$ cat src/rtl/gate_unit_arbiter_if.sv
// gate_unit_arbiter_if: request/response bundle between NREQ requesters and the shared gate unit.
interface gate_unit_arbiter_if #(parameter int NREQ = 4, parameter int WIDTH = 8);
  localparam int IDW = $clog2(NREQ);
  logic [NREQ-1:0] req_valid, req_ready;
  logic [3*NREQ-1:0] req_op;
  logic [WIDTH*NREQ-1:0] req_A, req_B;
  logic rsp_valid, rsp_ready, rsp_err;
  logic [WIDTH-1:0] rsp_y;
  logic [IDW-1:0] rsp_id;
  modport master(output req_valid, req_op, req_A, req_B, rsp_ready,
                 input req_ready, rsp_valid, rsp_y, rsp_id, rsp_err);
  modport slave(input req_valid, req_op, req_A, req_B, rsp_ready,
                output req_ready, rsp_valid, rsp_y, rsp_id, rsp_err);
endinterface

$ cat src/rtl/gate_unit_arbiter.sv
// gate_unit_arbiter: round-robin shared 7-function gate unit with registered response.
// Optional GATE_ARB_PERF_EN adds saturating grant_count/illegal_count outputs.
module gate_unit_arbiter #(parameter int NREQ = 4, parameter int WIDTH = 8) (
  input logic clk,
  input logic rst_n,
  gate_unit_arbiter_if.slave bus
`ifdef GATE_ARB_PERF_EN
  ,
  output logic [15:0] grant_count,
  output logic [7:0] illegal_count
`endif
);
  localparam int IDW = $clog2(NREQ);
  typedef enum logic {IDLE, RESP} state_t;
  state_t state_q;
  logic [IDW-1:0] rr_q, rr_d, gnt, idx, id_q;
  logic found, xfer, err_d, err_q, valid_q;
  logic [2:0] op;
  logic [WIDTH-1:0] a, b, y_d, y_q;
  logic [2:0] op_a [NREQ];
  logic [WIDTH-1:0] a_a [NREQ];
  logic [WIDTH-1:0] b_a [NREQ];
  for (genvar i = 0; i < NREQ; i++) begin : g_slice
    assign op_a[i] = bus.req_op[3*i +: 3];
    assign a_a[i] = bus.req_A[WIDTH*i +: WIDTH];
    assign b_a[i] = bus.req_B[WIDTH*i +: WIDTH];
  end
  // Scan from the highest offset down so the lowest offset from rr_q wins.
  always_comb begin
    found = 1'b0;
    gnt = '0;
    idx = '0;
    for (int k = NREQ - 1; k >= 0; k--) begin
      idx = IDW'((int'(rr_q) + k) % NREQ);
      if (bus.req_valid[idx]) begin
        found = 1'b1;
        gnt = idx;
      end
    end
  end
  assign xfer = (state_q == IDLE) && found;
  assign rr_d = (gnt == IDW'(NREQ - 1)) ? '0 : gnt + 1'b1;
  assign op = op_a[gnt];
  assign a = a_a[gnt];
  assign b = b_a[gnt];
  assign err_d = (op == 3'd7);
  always_comb begin
    y_d = (op == 3'd0) ? (a & b) :
          (op == 3'd1) ? (a | b) :
          (op == 3'd2) ? ~a :
          (op == 3'd3) ? ~(a & b) :
          (op == 3'd4) ? ~(a | b) :
          (op == 3'd5) ? (a ^ b) :
          (op == 3'd6) ? ~(a ^ b) : '0;
  end
  assign bus.req_ready = xfer ? (NREQ'(1) << gnt) : '0;
  assign bus.rsp_valid = valid_q;
  assign bus.rsp_y = y_q;
  assign bus.rsp_id = id_q;
  assign bus.rsp_err = err_q;
  always_ff @(posedge clk or negedge rst_n) begin
    if (!rst_n) begin
      state_q <= IDLE;
      rr_q <= '0;
      valid_q <= 1'b0;
      y_q <= '0;
      id_q <= '0;
      err_q <= 1'b0;
    end else if (xfer) begin
      y_q <= y_d;
      err_q <= err_d;
      id_q <= gnt;
      valid_q <= 1'b1;
      rr_q <= rr_d;
      state_q <= RESP;
    end else if (state_q == RESP && bus.rsp_ready) begin
      valid_q <= 1'b0;
      state_q <= IDLE;
    end
  end
`ifdef GATE_ARB_PERF_EN
  logic [15:0] gcnt_q;
  logic [7:0] icnt_q;
  always_ff @(posedge clk or negedge rst_n) begin
    if (!rst_n) begin
      gcnt_q <= '0;
      icnt_q <= '0;
    end else if (xfer) begin
      if (gcnt_q != '1) gcnt_q <= gcnt_q + 1'b1;
      if (err_d && icnt_q != '1) icnt_q <= icnt_q + 1'b1;
    end
  end
  assign grant_count = gcnt_q;
  assign illegal_count = icnt_q;
`endif
endmodule
$ cat src/flat_wrapper.sv
// flat-port wrapper written by rule: the top's interface ports become plain ports
module gate_unit_arbiter_flat 
#(parameter int NREQ = 4, parameter int WIDTH = 8)
  (clk, rst_n, bus_req_valid, bus_req_op, bus_req_A, bus_req_B, bus_rsp_ready, bus_req_ready, bus_rsp_valid, bus_rsp_y, bus_rsp_id, bus_rsp_err);
  gate_unit_arbiter_if #(.NREQ(NREQ), .WIDTH(WIDTH)) bus_i ();
  input logic clk;
  input logic rst_n;
  input wire logic [$bits(bus_i.req_valid)-1:0] bus_req_valid;
  input wire logic [$bits(bus_i.req_op)-1:0] bus_req_op;
  input wire logic [$bits(bus_i.req_A)-1:0] bus_req_A;
  input wire logic [$bits(bus_i.req_B)-1:0] bus_req_B;
  input wire logic [$bits(bus_i.rsp_ready)-1:0] bus_rsp_ready;
  output wire logic [$bits(bus_i.req_ready)-1:0] bus_req_ready;
  output wire logic [$bits(bus_i.rsp_valid)-1:0] bus_rsp_valid;
  output wire logic [$bits(bus_i.rsp_y)-1:0] bus_rsp_y;
  output wire logic [$bits(bus_i.rsp_id)-1:0] bus_rsp_id;
  output wire logic [$bits(bus_i.rsp_err)-1:0] bus_rsp_err;
  assign bus_i.req_valid = bus_req_valid;
  assign bus_i.req_op = bus_req_op;
  assign bus_i.req_A = bus_req_A;
  assign bus_i.req_B = bus_req_B;
  assign bus_i.rsp_ready = bus_rsp_ready;
  assign bus_req_ready = bus_i.req_ready;
  assign bus_rsp_valid = bus_i.rsp_valid;
  assign bus_rsp_y = bus_i.rsp_y;
  assign bus_rsp_id = bus_i.rsp_id;
  assign bus_rsp_err = bus_i.rsp_err;
  gate_unit_arbiter #(.NREQ(NREQ), .WIDTH(WIDTH)) u_core (.clk(clk), .rst_n(rst_n), .bus(bus_i));
endmodule
$ cat config.mk
export PLATFORM = asap7
export DESIGN_NAME = gate_unit_arbiter_flat
export DESIGN_NICKNAME = d
export VERILOG_FILES = /design/src/rtl/gate_unit_arbiter_if.sv /design/src/rtl/gate_unit_arbiter.sv /design/src/flat_wrapper.sv
export SDC_FILE = /design/constraint.sdc
export NUM_CORES = 1
export LEC_CHECK = 0
export BUFFER_PORTS_ARGS = -buffer_cell BUFx2_ASAP7_75t_R
export CAP_MARGIN = 20
export CORE_UTILIZATION = 48
export CORNER = BC
export DETAILED_ROUTE_END_ITERATION = 8
export PLACE_DENSITY = 0.76
export SLEW_MARGIN = 10
export SYNTH_ARGS = -nofsm -noshare
export SYNTH_HDL_FRONTEND = slang
export SYNTH_SLANG_ARGS = --single-unit
$ cat constraint.sdc
# times in ps, capacitances in fF
create_clock -name clk -period 300 [get_ports clk]
set_clock_uncertainty 20 [all_clocks]
set_input_delay 30 -clock clk [delete_from_list [all_inputs] [get_ports clk]]
set_output_delay 30 -clock clk [all_outputs]
set_load 2 [all_outputs]
Yosys cells after proc, flatten, opt, wreduce, memory -nomap -nowiden:

Index checks and enable logic that the tools add are counted.

* $add $sub $neg: 4
* $mul: 0
* div/mod/pow operators: 0
* order comparisons: 5
* equal/unequal tests: 8
* shifts and indexed selects: 1
* muxes and demuxes: 36
* bitwise operators: 9
* reduce and logical (&&, ||, !) cells: 4

Operator list (number)
* two-way mux 8 bit: 11
* binary-select mux 8 bit (select 2 bit): 2
* NOT 8 bit: 4
* == test 3 bit, second input constant: 4
* < comparator 2 x 3 -> 1 bit, second input constant: 4
* two-way mux 1 bit: 10
* two-way mux 2 bit: 5
* AND 8 bit: 1
* binary-select mux 1 bit (select 2 bit): 4
* bitwise OR 8 bit: 1
* XOR 8 bit: 1
* binary-select mux 3 bit (select 2 bit): 1
* == test 3 x 2 -> 1 bit, second input constant: 2
* two-way mux 3 bit: 2
* adder 2 x 1 -> 2 bit, second input constant: 2
* adder 2 bit, second input constant: 2
* two-way mux 4 bit: 1
* << shifter 1 x 2 -> 4 bit, first input constant: 1
* == test 3 x 1 -> 1 bit, second input constant: 1
* >= comparator 3 bit, second input constant: 1
* zero test 3 bit: 1
* NOT 2 -> 3 bit: 1
* == test 2 bit, second input constant: 1
* logical AND 1 bit: 2
* 2 further kinds: 2

* register bits: 14
* latch bits: 0
* RAM bits: 0
* ROM bits: 0
* bits of input ports: 83
* output and inout bits: 16
* memories kept: 0

Logic depth before layout (Yosys ltp):

Gate-level depths: netlist (run 1).

* depth after elaboration: 20
* mapped depth: 11
* depth with buffers taken out: 8

Worst setup path after synthesis (run 1):

OpenSTA, ideal clock, no wires.

* path kind: register to register
* start: register u_core.rr_q[0]
* end: register u_core.y_q[1], in the netlist u_core.bus.rsp_y[1]
* library setup time: 14.7 ps
* arrival time: 245.9 ps
* required time: 265.3 ps
* path slack: 19.3 ps
* stages on the path, launching flop included: 10
* clock period less this slack: 280.7 ps
* cell sequence: DFFASRHQNx1 AOI221x1 BUFx2 BUFx2 OA211x2 AO21x1 OA21x2 XOR2x2 AO21x1 OA31x2

* longest elaborated chain between the ends: 20
* elaborated cells on any way between the ends: 51
* classes of those cells: add/sub (3); eq/ne (6); mux (32); bitwise (8); reduce/logical (2)

RTL lines
* start: declaration: RTL line gate_unit_arbiter.sv:16 `logic [IDW-1:0] rr_q, rr_d, gnt, idx, id_q;`
* start signal: assignment: RTL line gate_unit_arbiter.sv:74 `rr_q <= rr_d;`
* adder 2 bit: RTL line gate_unit_arbiter.sv:34 `idx = IDW'((int'(rr_q) + k) % NREQ);`
* binary-select mux 1 bit (select 2 bit): RTL line gate_unit_arbiter.sv:35 `if (bus.req_valid[idx]) begin`
* two-way mux 1 bit (not written as such): RTL line gate_unit_arbiter.sv:35
* two-way mux 2 bit (4 in series): RTL line gate_unit_arbiter.sv:35
* NOT 2 -> 3 bit (not written as such): RTL line gate_unit_arbiter.sv:43, gate_unit_arbiter.sv:44, gate_unit_arbiter.sv:45
* binary-select mux 8 bit (select 2 bit) (on tied branches): RTL line gate_unit_arbiter.sv:44, gate_unit_arbiter.sv:45
* two-way mux 8 bit (on tied branches) (2 in series): RTL line gate_unit_arbiter.sv:44, gate_unit_arbiter.sv:45
* XOR 8 bit: RTL line gate_unit_arbiter.sv:53, gate_unit_arbiter.sv:54
* NOT 8 bit: RTL line gate_unit_arbiter.sv:54 `(op == 3'd6) ? ~(a ^ b) : '0;`
* two-way mux 8 bit: RTL line gate_unit_arbiter.sv:54
* two-way mux 8 bit: RTL line gate_unit_arbiter.sv:53 `(op == 3'd5) ? (a ^ b) :`
* two-way mux 8 bit: RTL line gate_unit_arbiter.sv:52 `(op == 3'd4) ? ~(a | b) :`
* two-way mux 8 bit: RTL line gate_unit_arbiter.sv:51 `(op == 3'd3) ? ~(a & b) :`
* two-way mux 8 bit: RTL line gate_unit_arbiter.sv:50 `(op == 3'd2) ? ~a :`
* two-way mux 8 bit: RTL line gate_unit_arbiter.sv:49 `(op == 3'd1) ? (a | b) :`
* two-way mux 8 bit: RTL line gate_unit_arbiter.sv:48 `y_d = (op == 3'd0) ? (a & b) :`
* end signal: assignment: RTL line gate_unit_arbiter.sv:70 `y_q <= y_d;`
* end: declaration: RTL line gate_unit_arbiter.sv:19 `logic [WIDTH-1:0] a, b, y_d, y_q;`

Several ways; a longest one is shown, not always the timed one. The select of a mux whose other input is x is not followed.
A chain may end at the register's enable or synchronous reset.

Worst setup path after layout (run 1):

* start: register u_core.rr_q[0]
* end: register u_core.y_q[6], in the netlist u_core.bus.rsp_y[6]

Same word-level chain as after synthesis.

==> run summary, run 1 <==
Overall Global Routing Usage: 8.576%
leakage: 22.31 nW
relative slew slack: 74.91%
required time worst endpoint: 299 ps
Logic pwr share: 85.0%
initial DRC count: 83
outcome: finished, final reports clean
die area: 110.3 sq um
total I/O pin count: 99
routability cong.: 0.5467
Sequential Power Share: 12.1%
ys async rst share: 100.0%
Crit path largest cell delay: 55 ps
ys flop type: DFFASRHQNx1
number of global-route vias before repair: 2,876
wl on M2: 292 microns
CTS tree: done
FF-to-FF End: u_core.bus.rsp_y[6]$_DFFE_PN0P_
DP Wirelength: 627 microns
Power Internal: 0.0006899 W
final hold vios: 0
Routed Antenna Nets: 0
NetSw: 0.0005673 W
worst endpoint data arrival time: 292 ps
worst reg2reg setup slack: 7 ps
synth warn: 1
CP most frequent cell: OA211x2
clock-pin transition on the worst setup and hold timing paths: 18 ps
CP max FO: 29
M3 routed WL: 337 microns
Hold WC Path Type: in -> async
antenna cell count: 0
Initial Util: 49.21%
CTS max path bufs: 2
Pwr Total: 0.001257 W
Reg-to-Reg Start: u_core.rr_q[0]$_DFFE_PN0P_
H-tree depth: 1
Post-Syn Area per Cell: 0.1305 sq um
VDD IR max: 7204 uV
worst path cell trace: NAND2x1 > OA211x2 > OAI21x1 > BUFx6f > AO211x2 > OA21x2 > AND3x1 > OA211x2 > OA31x2
Distinct cells, synth: 29
Worst Tran Pin Value: 80.29 ps
Remaining Overflow, GRT: 0
post-layout min period: 293.1 ps
port bufs: 98
Switching Fraction: 45.13%
Die Width: 10.50 microns
Cell Area, Synth: 34.70 sq um
crit path capture type: flip-flop
Remaining DRCs: 0
WL/cell: 1.775 microns
post-route clock period utilization: 97.70%
largest net degree at the start of global routing: 38
clock sink total: 14
Fin Setup TNS: 0 ps
commonest non-fill, non-tap cell in the layout: BUFx2
Root Driver: BUFx2
first-pass GRT wire length: 1270 microns
layout cell share with drive strength beyond 1: 64.17%
Max Clk Rate: 3412 MHz
TritonCTS buffer count: 3
DR pass1 iterations: 4
Row Count: 31
Mapped Cells: 266
via/cell ratio: 6.929
most frequent cells in the layout: BUFx2, OA211x2, AO21x1
insertion delay to the later sink of the worst-skew pair: 31 ps
Worst path slowest cell: DFFASRHQNx1
fin. max-slew vios: 0
post-CTS sizing: 0
Core Box Area: 70.51 sq um
Area growth, synth to finish: 26.05%
CP top delay family: compound AO/OA/AOI/OAI gates
Die Ht: 10.50 microns
via count: 3,021
max_cap viols: 0
reg2reg path depth: 9
register bit count reported by yosys: 14
final setup vio count: 0
Post-Route WL: 774 microns
fillers: 420
Worst Path Buf+Inv: 1
post-layout net count: 459
CP Class: reg -> reg
Clk network pwr share: 2.8%
startpoint class of the critical path: flip-flop
pwr dens: 28,740 mW/mm^2
RSZ-0062 raised after global routing: false
routed wl M4: 111 microns
Seq/Total Area, Yosys: 15.29%
-- power by group through the flow --
stage          Combinational, W  Sequential [W]  Clock [W]
5_1_grt                 0.00112        0.000155  0.0000370
2_1_floorplan          0.000973        0.000145          0
3_5_place_dp            0.00106        0.000155          0
6_report                0.00107        0.000153  0.0000355
3_3_place_gp            0.00105        0.000154          0
4_1_cts                 0.00106        0.000153  0.0000361
-- area by class of cell --
class,count,area [sq um],share of cell area [%]
tie cells,14,0.6124,1.400
multi-input cells,208,25.81,59.00
inverters,15,0.6853,1.567
repair buffers,120,9.302,21.27
clock buffers,3,0.2187,0.5000
flip-flops and latches,14,5.307,12.13
well taps,62,1.808,4.133
-- routing by layer --
| metal | part of all wire, % | GRT usage (%) |
|---|---|---|
| M5 | 4.3 | 2.562 |
| M4 | 14 | 4.923 |
| M7 | 0 | 0 |
| M3 | 44 | 15.61 |
| M2 | 38 | 19.04 |
| M6 | 0 | 0 |
-- worst min-delay path, stage by stage --
cell	delay [ps]
BUFx2	10
BUFx2	11
BUFx2	27
-- stage by stage --
stage	util [%]	setup slack (ps)	area [sq um]	hold slack, ps	cells
6_report	62.03	6.888	43.74	4.356	436
5_1_grt	62.03	1.253	43.74	5.158	436
4_1_cts	61.79	6.893	43.57	4.421	434
3_5_place_dp	61.06	10.07	43.05	15.08	427
3_3_place_gp	61.06	11.67	43.05	14.75	427
2_1_floorplan	-	19.33	35.27	-6.904	279
-- registers in the layout (all words and copies together) (netlist names) --
signal,cells
u_core.bus.rsp_err,1
u_core.state_q,1
u_core.bus.rsp_y,8
u_core.rr_q,2
u_core.bus.rsp_id,2
-- worst max-delay path by stage --
| stage | start | to | slack, ps | cells after the start |
|---|---|---|---|---|
| after floorplan | u_core.rr_q[0]$_DFFE_PN0P_ | u_core.bus.rsp_y[1]$_DFFE_PN0P_ | 19 | 9 |
| after global placement | u_core.rr_q[0]$_DFFE_PN0P_ | u_core.bus.rsp_y[6]$_DFFE_PN0P_ | 12 | 9 |
| after detailed placement | u_core.rr_q[0]$_DFFE_PN0P_ | u_core.bus.rsp_y[5]$_DFFE_PN0P_ | 10 | 10 |
| after CTS | u_core.rr_q[0]$_DFFE_PN0P_ | u_core.bus.rsp_y[5]$_DFFE_PN0P_ | 7 | 10 |
| after global routing | u_core.rr_q[0]$_DFFE_PN0P_ | u_core.bus.rsp_y[6]$_DFFE_PN0P_ | 1 | 8 |
| final | u_core.rr_q[0]$_DFFE_PN0P_ | u_core.bus.rsp_y[6]$_DFFE_PN0P_ | 7 | 9 |
-- repair_timing --
item | 4_1_cts | 5_1_grt
setup buffers | 0 | 2
endpoints found under the setup margin | 0 | 7
hold buffers | 4 | 0
hold endpoints to repair | 15 | 0
-- cells by family after synthesis --
group | count (synthesis) | synth area share (%)
buffers and inverters | 43 | 10.21
and+or+nand+nor | 36 | 9.454
AOI/OAI and AO/OA | 163 | 60.55
other | 1 | 0.1261
xor gates and xnor gates | 9 | 4.370
DFF | 14 | 15.29
-- cells in the mapped netlist, drive strengths merged (2+ instances only) --
master	number	area, sq um
AOI21	9	1.050
AO21	40	3.499
BUF	28	2.858
XOR2	8	1.356
AOI211	8	1.400
DFFASRHQN	14	5.307
OA211	46	5.365
AND2	7	0.6124
INV	15	0.6853
OAI21	3	0.3499
AND3	12	1.050
NAND2	4	0.4082
OA31	8	1.750
AO211	19	4.432
OR3	2	0.1750
OA21	29	2.960
NOR2	9	0.8456
No activity file was read; power rests on OpenSTA's default activity.
==> inputs of run 2 (changes only) <==
--- a/config.mk
+++ b/config.mk
@@ -9,9 +9,11 @@
 export CAP_MARGIN = 20
 export CORE_UTILIZATION = 48
 export CORNER = BC
+export CTS_BUF_LIST = BUFx16f_ASAP7_75t_R
 export DETAILED_ROUTE_END_ITERATION = 8
 export PLACE_DENSITY = 0.76
 export SLEW_MARGIN = 10
 export SYNTH_ARGS = -nofsm -noshare
 export SYNTH_HDL_FRONTEND = slang
 export SYNTH_SLANG_ARGS = --single-unit
+export TNS_END_PERCENT = 100
==> run 2 against run 1 <==
  * Combinational power about the same
  * Sequential power about the same
  * Via count about the same
  * Non-clock buffer count shrank 2
==> run summary, run 2 (synthesis gave the netlist of run 1 again) <==
required time worst endpoint: 294 ps (-5 ps)
max_cap viols: 0 (unchanged)
post-route clock period utilization: 98.40% (+0.69 points)
final hold vios: 0 (unchanged)
Sequential Power Share: 11.5% (-0.6 points)
Die Ht: 10.50 microns (unchanged)
insertion delay to the later sink of the worst-skew pair: 28 ps (-3 ps)
Clk network pwr share: 9.0% (+6.2 points)
Overall Global Routing Usage: 8.544% (-0.032 points)
VDD IR max: 7529 uV (+4.5%)
largest net degree at the start of global routing: 38 (unchanged)
clock sink total: 14 (unchanged)
routability cong.: 0.5467 (unchanged)
die area: 110.3 sq um (unchanged)
total I/O pin count: 99 (unchanged)
reg2reg path depth: 9 (unchanged)
first-pass GRT wire length: 1272 microns (+0.16%)
pwr dens: 30,150 mW/mm^2 (+4.9%)
leakage: 23.03 nW (+3.2%)
TritonCTS buffer count: 3 (unchanged)
Non-Filler Instances: 434 (-0.46%)
NetSw: 0.0005727 W (+0.94%)
Initial Util: 49.21% (unchanged)
Routed Antenna Nets: 0 (unchanged)
Worst Tran Pin Value: 77.04 ps (-3.249 ps)
post-CTS sizing: 0 (unchanged)
port bufs: 98 (unchanged)
via/cell ratio: 6.965 (+0.53%)
Post-Route WL: 773 microns (-0.13%)
Row Count: 31 (unchanged)
max reg flops: 8 (unchanged)
Remaining DRCs: 0 (unchanged)
Inst Count DP: 427 (unchanged)
Die Width: 10.50 microns (unchanged)
initial DRC count: 105 (+27%)
Root Driver: BUFx16f
post-layout net count: 457 (-0.44%)
Area growth, synth to finish: 27.69%
startpoint class of the critical path: flip-flop
crit path capture type: flip-flop
Final Util: 62.84% (+0.81 points)
Power Internal: 0.0007630 W (+11%)
Core Box Area: 70.51 sq um (unchanged)
Switching Fraction: 42.87% (-2.3 points)
most frequent cells in the layout: BUFx2, OA211x2, AO21x1
worst endpoint data arrival time: 289 ps (-3 ps)
outcome: finished, final reports clean
CP Class: reg -> reg
DP Wirelength: 627 microns (unchanged)
Max Clk Rate: 3388 MHz (-0.70%)
antenna cell count: 0 (unchanged)
post-layout min period: 295.2 ps (+2.076 ps)
via count: 3,023 (+0.066%)
relative slew slack: 75.93% (+1.0 points)
RSZ-0062 raised after global routing: false
Hold WC Path Type: in -> async
WL/cell: 1.781 microns (+0.33%)
clock-pin transition on the worst setup and hold timing paths: 7 ps (-11 ps)
commonest non-fill, non-tap cell in the layout: BUFx2
CTS tree: done
Remaining Overflow, GRT: 0 (unchanged)
DR pass1 iterations: 4 (unchanged)
final setup vio count: 0 (unchanged)
number of global-route vias before repair: 2,875 (-0.035%)
Post-CTS Setup Inserts: 0 (unchanged)
fin. max-slew vios: 0 (unchanged)
CTS max path bufs: 2 (unchanged)
H-tree depth: 1 (unchanged)
CP max FO: 29 (unchanged)
Logic pwr share: 79.5% (-5.5 points)
Fin Setup TNS: 0 ps (unchanged)
layout cell share with drive strength beyond 1: 63.98% (-0.19 points)
run 2: cell types whose count changed in the layout (fill, tap and decap cells not counted), sizes merged:
cell,before,now
BUF,123,121
run 2: what timing repair did:
| action | in CTS | in global routing |
|---|---|---|
| hold buffers | 4 | 0 |
| endpoints found under the hold margin | 15 | 0 |
| setup endpoints to repair | 0 | 0 |
run 2: power by group through the flow:
stage | Sequential [W] | Clock (W) | Combinational, W
2_1_floorplan | 0.000145 | 0 | 0.000973
3_3_place_gp | 0.000154 | 0 | 0.00105
3_5_place_dp | 0.000155 | 0 | 0.00106
4_1_cts | 0.000154 | 0.000121 | 0.00107
5_1_grt | 0.000156 | 0.000123 | 0.00111
6_report | 0.000154 | 0.000120 | 0.00106
run 2: final timing paths:
path / start / slack, ps / to
max reg2reg: u_core.rr_q[0]$_DFFE_PN0P_ / 5 / u_core.bus.rsp_y[6]$_DFFE_PN0P_
min reg2reg: u_core.bus.rsp_err$_DFFE_PN0P_ / 28 / u_core.bus.rsp_err$_DFFE_PN0P_
max: u_core.rr_q[0]$_DFFE_PN0P_ / 5 / u_core.bus.rsp_y[6]$_DFFE_PN0P_
max in group asynchronous: rst_n / 238 / u_core.bus.rsp_y[2]$_DFFE_PN0P_
min in group clk: bus_rsp_ready / 12 / u_core.state_q$_DFFE_PN0P_
min: rst_n / 9 / u_core.bus.rsp_id[0]$_DFFE_PN0P_
run 2: critical path, stage by stage, from the launching register on:
cell	delay [ps]
DFFASRHQNx1	53
NAND2x1	8
OA211x2	36
OAI21x1	21
BUFx6f	27
AO211x2	24
OA21x2	23
AND3x1	20
OA211x2	20
OA31x2	19
run 2: layout make-up:
class	count	area, sq um
Tap cell	62	1.808
Multi-Input combinational cell	208	25.81
Sequential cell	14	5.307
Tie cell	14	0.6124
Fill cell	410	26.20
Clock buffer	3	0.9623
Inverter	15	0.6853
Timing Repair Buffer	118	9.127
run 2: stage by stage:
stage	total power (W)	setup WS [ps]	area [sq um]	hold WS, ps
3_5_place_dp	0.001218	10.07	43.05	15.08
2_1_floorplan	0.001119	19.33	35.27	-6.904
3_3_place_gp	0.001207	11.67	43.05	14.75
6_report	0.001336	4.812	44.31	9.320
5_1_grt	0.001387	0.1773	44.31	12.05
4_1_cts	0.001340	7.935	44.31	9.932
run 2: metal layers:
layer / share of wire [%] / routed length [microns] / vias to the layer above / global-route usage [%]
M3: 45 / 344 / 199 / 15.52
M6: 0 / 0 / 0 / 0
M7: 0 / 0 / - / 0
M1: - / - / 1207 / -
M2: 37 / 288 / 1572 / 19.27
M5: 4.0 / 31 / 0 / 2.218
M4: 14 / 110 / 45 / 4.923
==> inputs of run 3 (changes only) <==
--- a/config.mk
+++ b/config.mk
@@ -7,11 +7,11 @@
 export LEC_CHECK = 0
 export BUFFER_PORTS_ARGS = -buffer_cell BUFx2_ASAP7_75t_R
 export CAP_MARGIN = 20
-export CORE_UTILIZATION = 48
+export CORE_UTILIZATION = 36
 export CORNER = BC
 export CTS_BUF_LIST = BUFx16f_ASAP7_75t_R
 export DETAILED_ROUTE_END_ITERATION = 8
-export PLACE_DENSITY = 0.76
+export PLACE_DENSITY = 0.6
 export SLEW_MARGIN = 10
 export SYNTH_ARGS = -nofsm -noshare
 export SYNTH_HDL_FRONTEND = slang
==> run 3 against run 2 <==
  * Critical path depth rose by 1
  * Via count fell by 1.1%
  * Critical path type unchanged
  * Utilization fell by 16 points
  * Final area rose by 0.43%
  * Die area rose by 27%
  * Maximum frequency rose by 0.83%
  * Combinational power barely moved
  * Count of clock-buffer cells in the layout did not move
  * Clock power barely moved
  * Sequential power barely moved
  * Non-clock buffer count fell by 4
  * Sequential share of layout area fell by 0.051 points
==> run summary, run 3 (synthesis gave the netlist of run 1 again) <==
outcome: finished, final reports clean
CP Class: reg -> reg
Row Count: 36 (+16%)
reg2reg path depth: 10 (+1)
min-delay src: bus_rsp_ready
CTS tree: done
Routed Antenna Nets: 0 (unchanged)
CP top delay family: compound AO/OA/AOI/OAI gates
WHS: 0.6725 ps (-8.648 ps)
CP max FO: 37 (+28%)
insertion delay to the later sink of the worst-skew pair: 28 ps (about the same)
port bufs: 98 (unchanged)
post-layout net count: 453 (-0.88%)
H-tree depth: 1 (unchanged)
CTS max path bufs: 2 (unchanged)
Worst path slowest cell: DFFASRHQNx1
clock sink total: 14 (unchanged)
Crit path largest cell delay: 48 ps (-5 ps)
WL/cell: 1.873 microns (+5.1%)
initial DRC count: 98 (-6.7%)
worst reg2reg setup slack: 7 ps (+2 ps)
layout cell share with drive strength beyond 1: 63.59% (-0.39 points)
max_cap viols: 0 (unchanged)
Max Clk Rate: 3416 MHz (+0.83%)
DP Wirelength: 661.8 microns (+5.6%)
DR pass1 iterations: 4 (unchanged)
most frequent cells in the layout: BUFx2, OA211x2, AO21x1
Hold Path Depth: 3
Area growth, synth to finish: 28.24%
pwr dens: 29,950 mW/mm^2 (-0.64%)
post-layout min period: 292.8 ps (-2.427 ps)
first-pass GRT wire length: 1336 microns (+5.0%)
Root Driver: BUFx16f
largest net degree at the start of global routing: 38 (unchanged)
final setup vio count: 0 (unchanged)
VDD IR max: 10,220 uV (+36%)
worst endpoint data arrival time: 286 ps (-3 ps)
Overall Global Routing Usage: 7.225% (-1.3 points)
worst path cell trace: INVx3 > OA211x2 > BUFx6f > OA211x2 > AO21x1 > OA21x2 > BUFx3 > NOR2x2 > AO21x1 > OA31x2
via count: 2,990 (-1.1%)
Remaining DRCs: 0 (unchanged)
Core Box Area: 95.00 sq um (+35%)
post-route clock period utilization: 97.59% (-0.81 points)
Die Ht: 11.82 microns (+13%)
number of global-route vias before repair: 2,916 (+1.4%)
total I/O pin count: 99 (unchanged)
leakage: 23.06 nW (+0.12%)
Die Width: 11.82 microns (+13%)
Fin Setup TNS: 0 ps (unchanged)
cell depth of the worst setup path: 10 (+1)
Post-Route WL: 824 microns (+6.6%)
FF-to-FF End: u_core.bus.rsp_y[4]$_DFFE_PN0P_
fin. max-slew vios: 0 (unchanged)
final hold vios: 0 (unchanged)
antenna cell count: 0 (unchanged)
die area: 139.6 sq um (+27%)
startpoint class of the critical path: flip-flop
RSZ-0062 raised after global routing: false
commonest non-fill, non-tap cell in the layout: BUFx2
crit path capture type: flip-flop
clock-pin transition on the worst setup and hold timing paths: 7 ps (about the same)
Worst Path Buf+Inv: 3 (+2)
required time worst endpoint: 294 ps (about the same)
max reg flops: 8 (unchanged)
Remaining Overflow, GRT: 0 (unchanged)
Hold WC Path Type: in -> reg
relative slew slack: 72.23% (-3.7 points)
routability cong.: 0.5499 (+0.59%)
Worst Tran Pin Value: 88.85 ps (+11.81 ps)
Endpoint, Worst Hold: u_core.state_q$_DFFE_PN0P_
TritonCTS buffer count: 3 (unchanged)
Initial Util: 36.53% (-13 points)
Reg-to-Reg Start: u_core.rr_q[1]$_DFFE_PN0P_
via/cell ratio: 6.795 (-2.4%)
-- run 3: worst max path at each step --
stage                                from                         endpoint
6_report       u_core.rr_q[1]$_DFFE_PN0P_  u_core.bus.rsp_y[4]$_DFFE_PN0P_
2_1_floorplan  u_core.rr_q[0]$_DFFE_PN0P_  u_core.bus.rsp_y[1]$_DFFE_PN0P_
3_3_place_gp   u_core.rr_q[1]$_DFFE_PN0P_  u_core.bus.rsp_y[0]$_DFFE_PN0P_
3_5_place_dp   u_core.rr_q[1]$_DFFE_PN0P_  u_core.bus.rsp_y[6]$_DFFE_PN0P_
4_1_cts        u_core.rr_q[1]$_DFFE_PN0P_  u_core.bus.rsp_y[6]$_DFFE_PN0P_
5_1_grt        u_core.rr_q[1]$_DFFE_PN0P_  u_core.bus.rsp_y[6]$_DFFE_PN0P_
-- run 3: final cells by class --
| cell class | count | area [sq um] |
|---|---|---|
| Sequential cell | 14 | 5.307 |
| Fill cell | 552 | 50.51 |
| Inverter | 15 | 0.6853 |
| Tie cell | 14 | 0.6124 |
| Clock buffer | 3 | 0.9623 |
| Multi-Input combinational cell | 208 | 25.81 |
| Tap cell | 72 | 2.100 |
| Timing Repair Buffer | 114 | 9.025 |
-- run 3: where the power goes --
| group | internal, W | total, W | switching, W |
|---|---|---|---|
| registers | 0.000127 | 0.000152 | 0.0000246 |
| logic | 0.000541 | 0.00106 | 0.000520 |
| clock network | 0.0000910 | 0.000121 | 0.0000299 |
| total | 0.000759 | 0.00133 | 0.000574 |
-- run 3: what timing repair did --
item,CTS,global route
resized for setup,0,0
hold buffers,3,0
setup buffers,0,1
hold endpoints to repair,15,0
endpoints found under the setup margin,0,6
-- run 3: per-stage QoR --
step / utilization, % / instance area (sq um) / cells / power, W / setup WS (ps)
2_1_floorplan: - / 35.27 / 279 / 0.001119 / 19.33
3_3_place_gp: 45.50 / 43.23 / 433 / 0.001207 / 11.41
3_5_place_dp: 45.50 / 43.23 / 433 / 0.001214 / 8.944
4_1_cts: 46.75 / 44.41 / 439 / 0.001336 / 7.384
5_1_grt: 46.84 / 44.50 / 440 / 0.001387 / 0.7852
6_report: 46.84 / 44.50 / 440 / 0.001333 / 7.239
-- run 3: metal layers --
metal | global-route usage, % | vias up | wire, microns
M5 | 2.078 | 0 | 39
M2 | 16.39 | 1575 | 324
M1 | - | 1202 | -
M3 | 13.31 | 165 | 366
M6 | 0 | 0 | 0
M4 | 3.838 | 48 | 95
M7 | 0 | - | 0
-- run 3: worst min-delay path: cells and delay by family --
kind	cells	cell delay [ps]
buffers and inverters	2	22
AO/OA/AOI/OAI	1	6
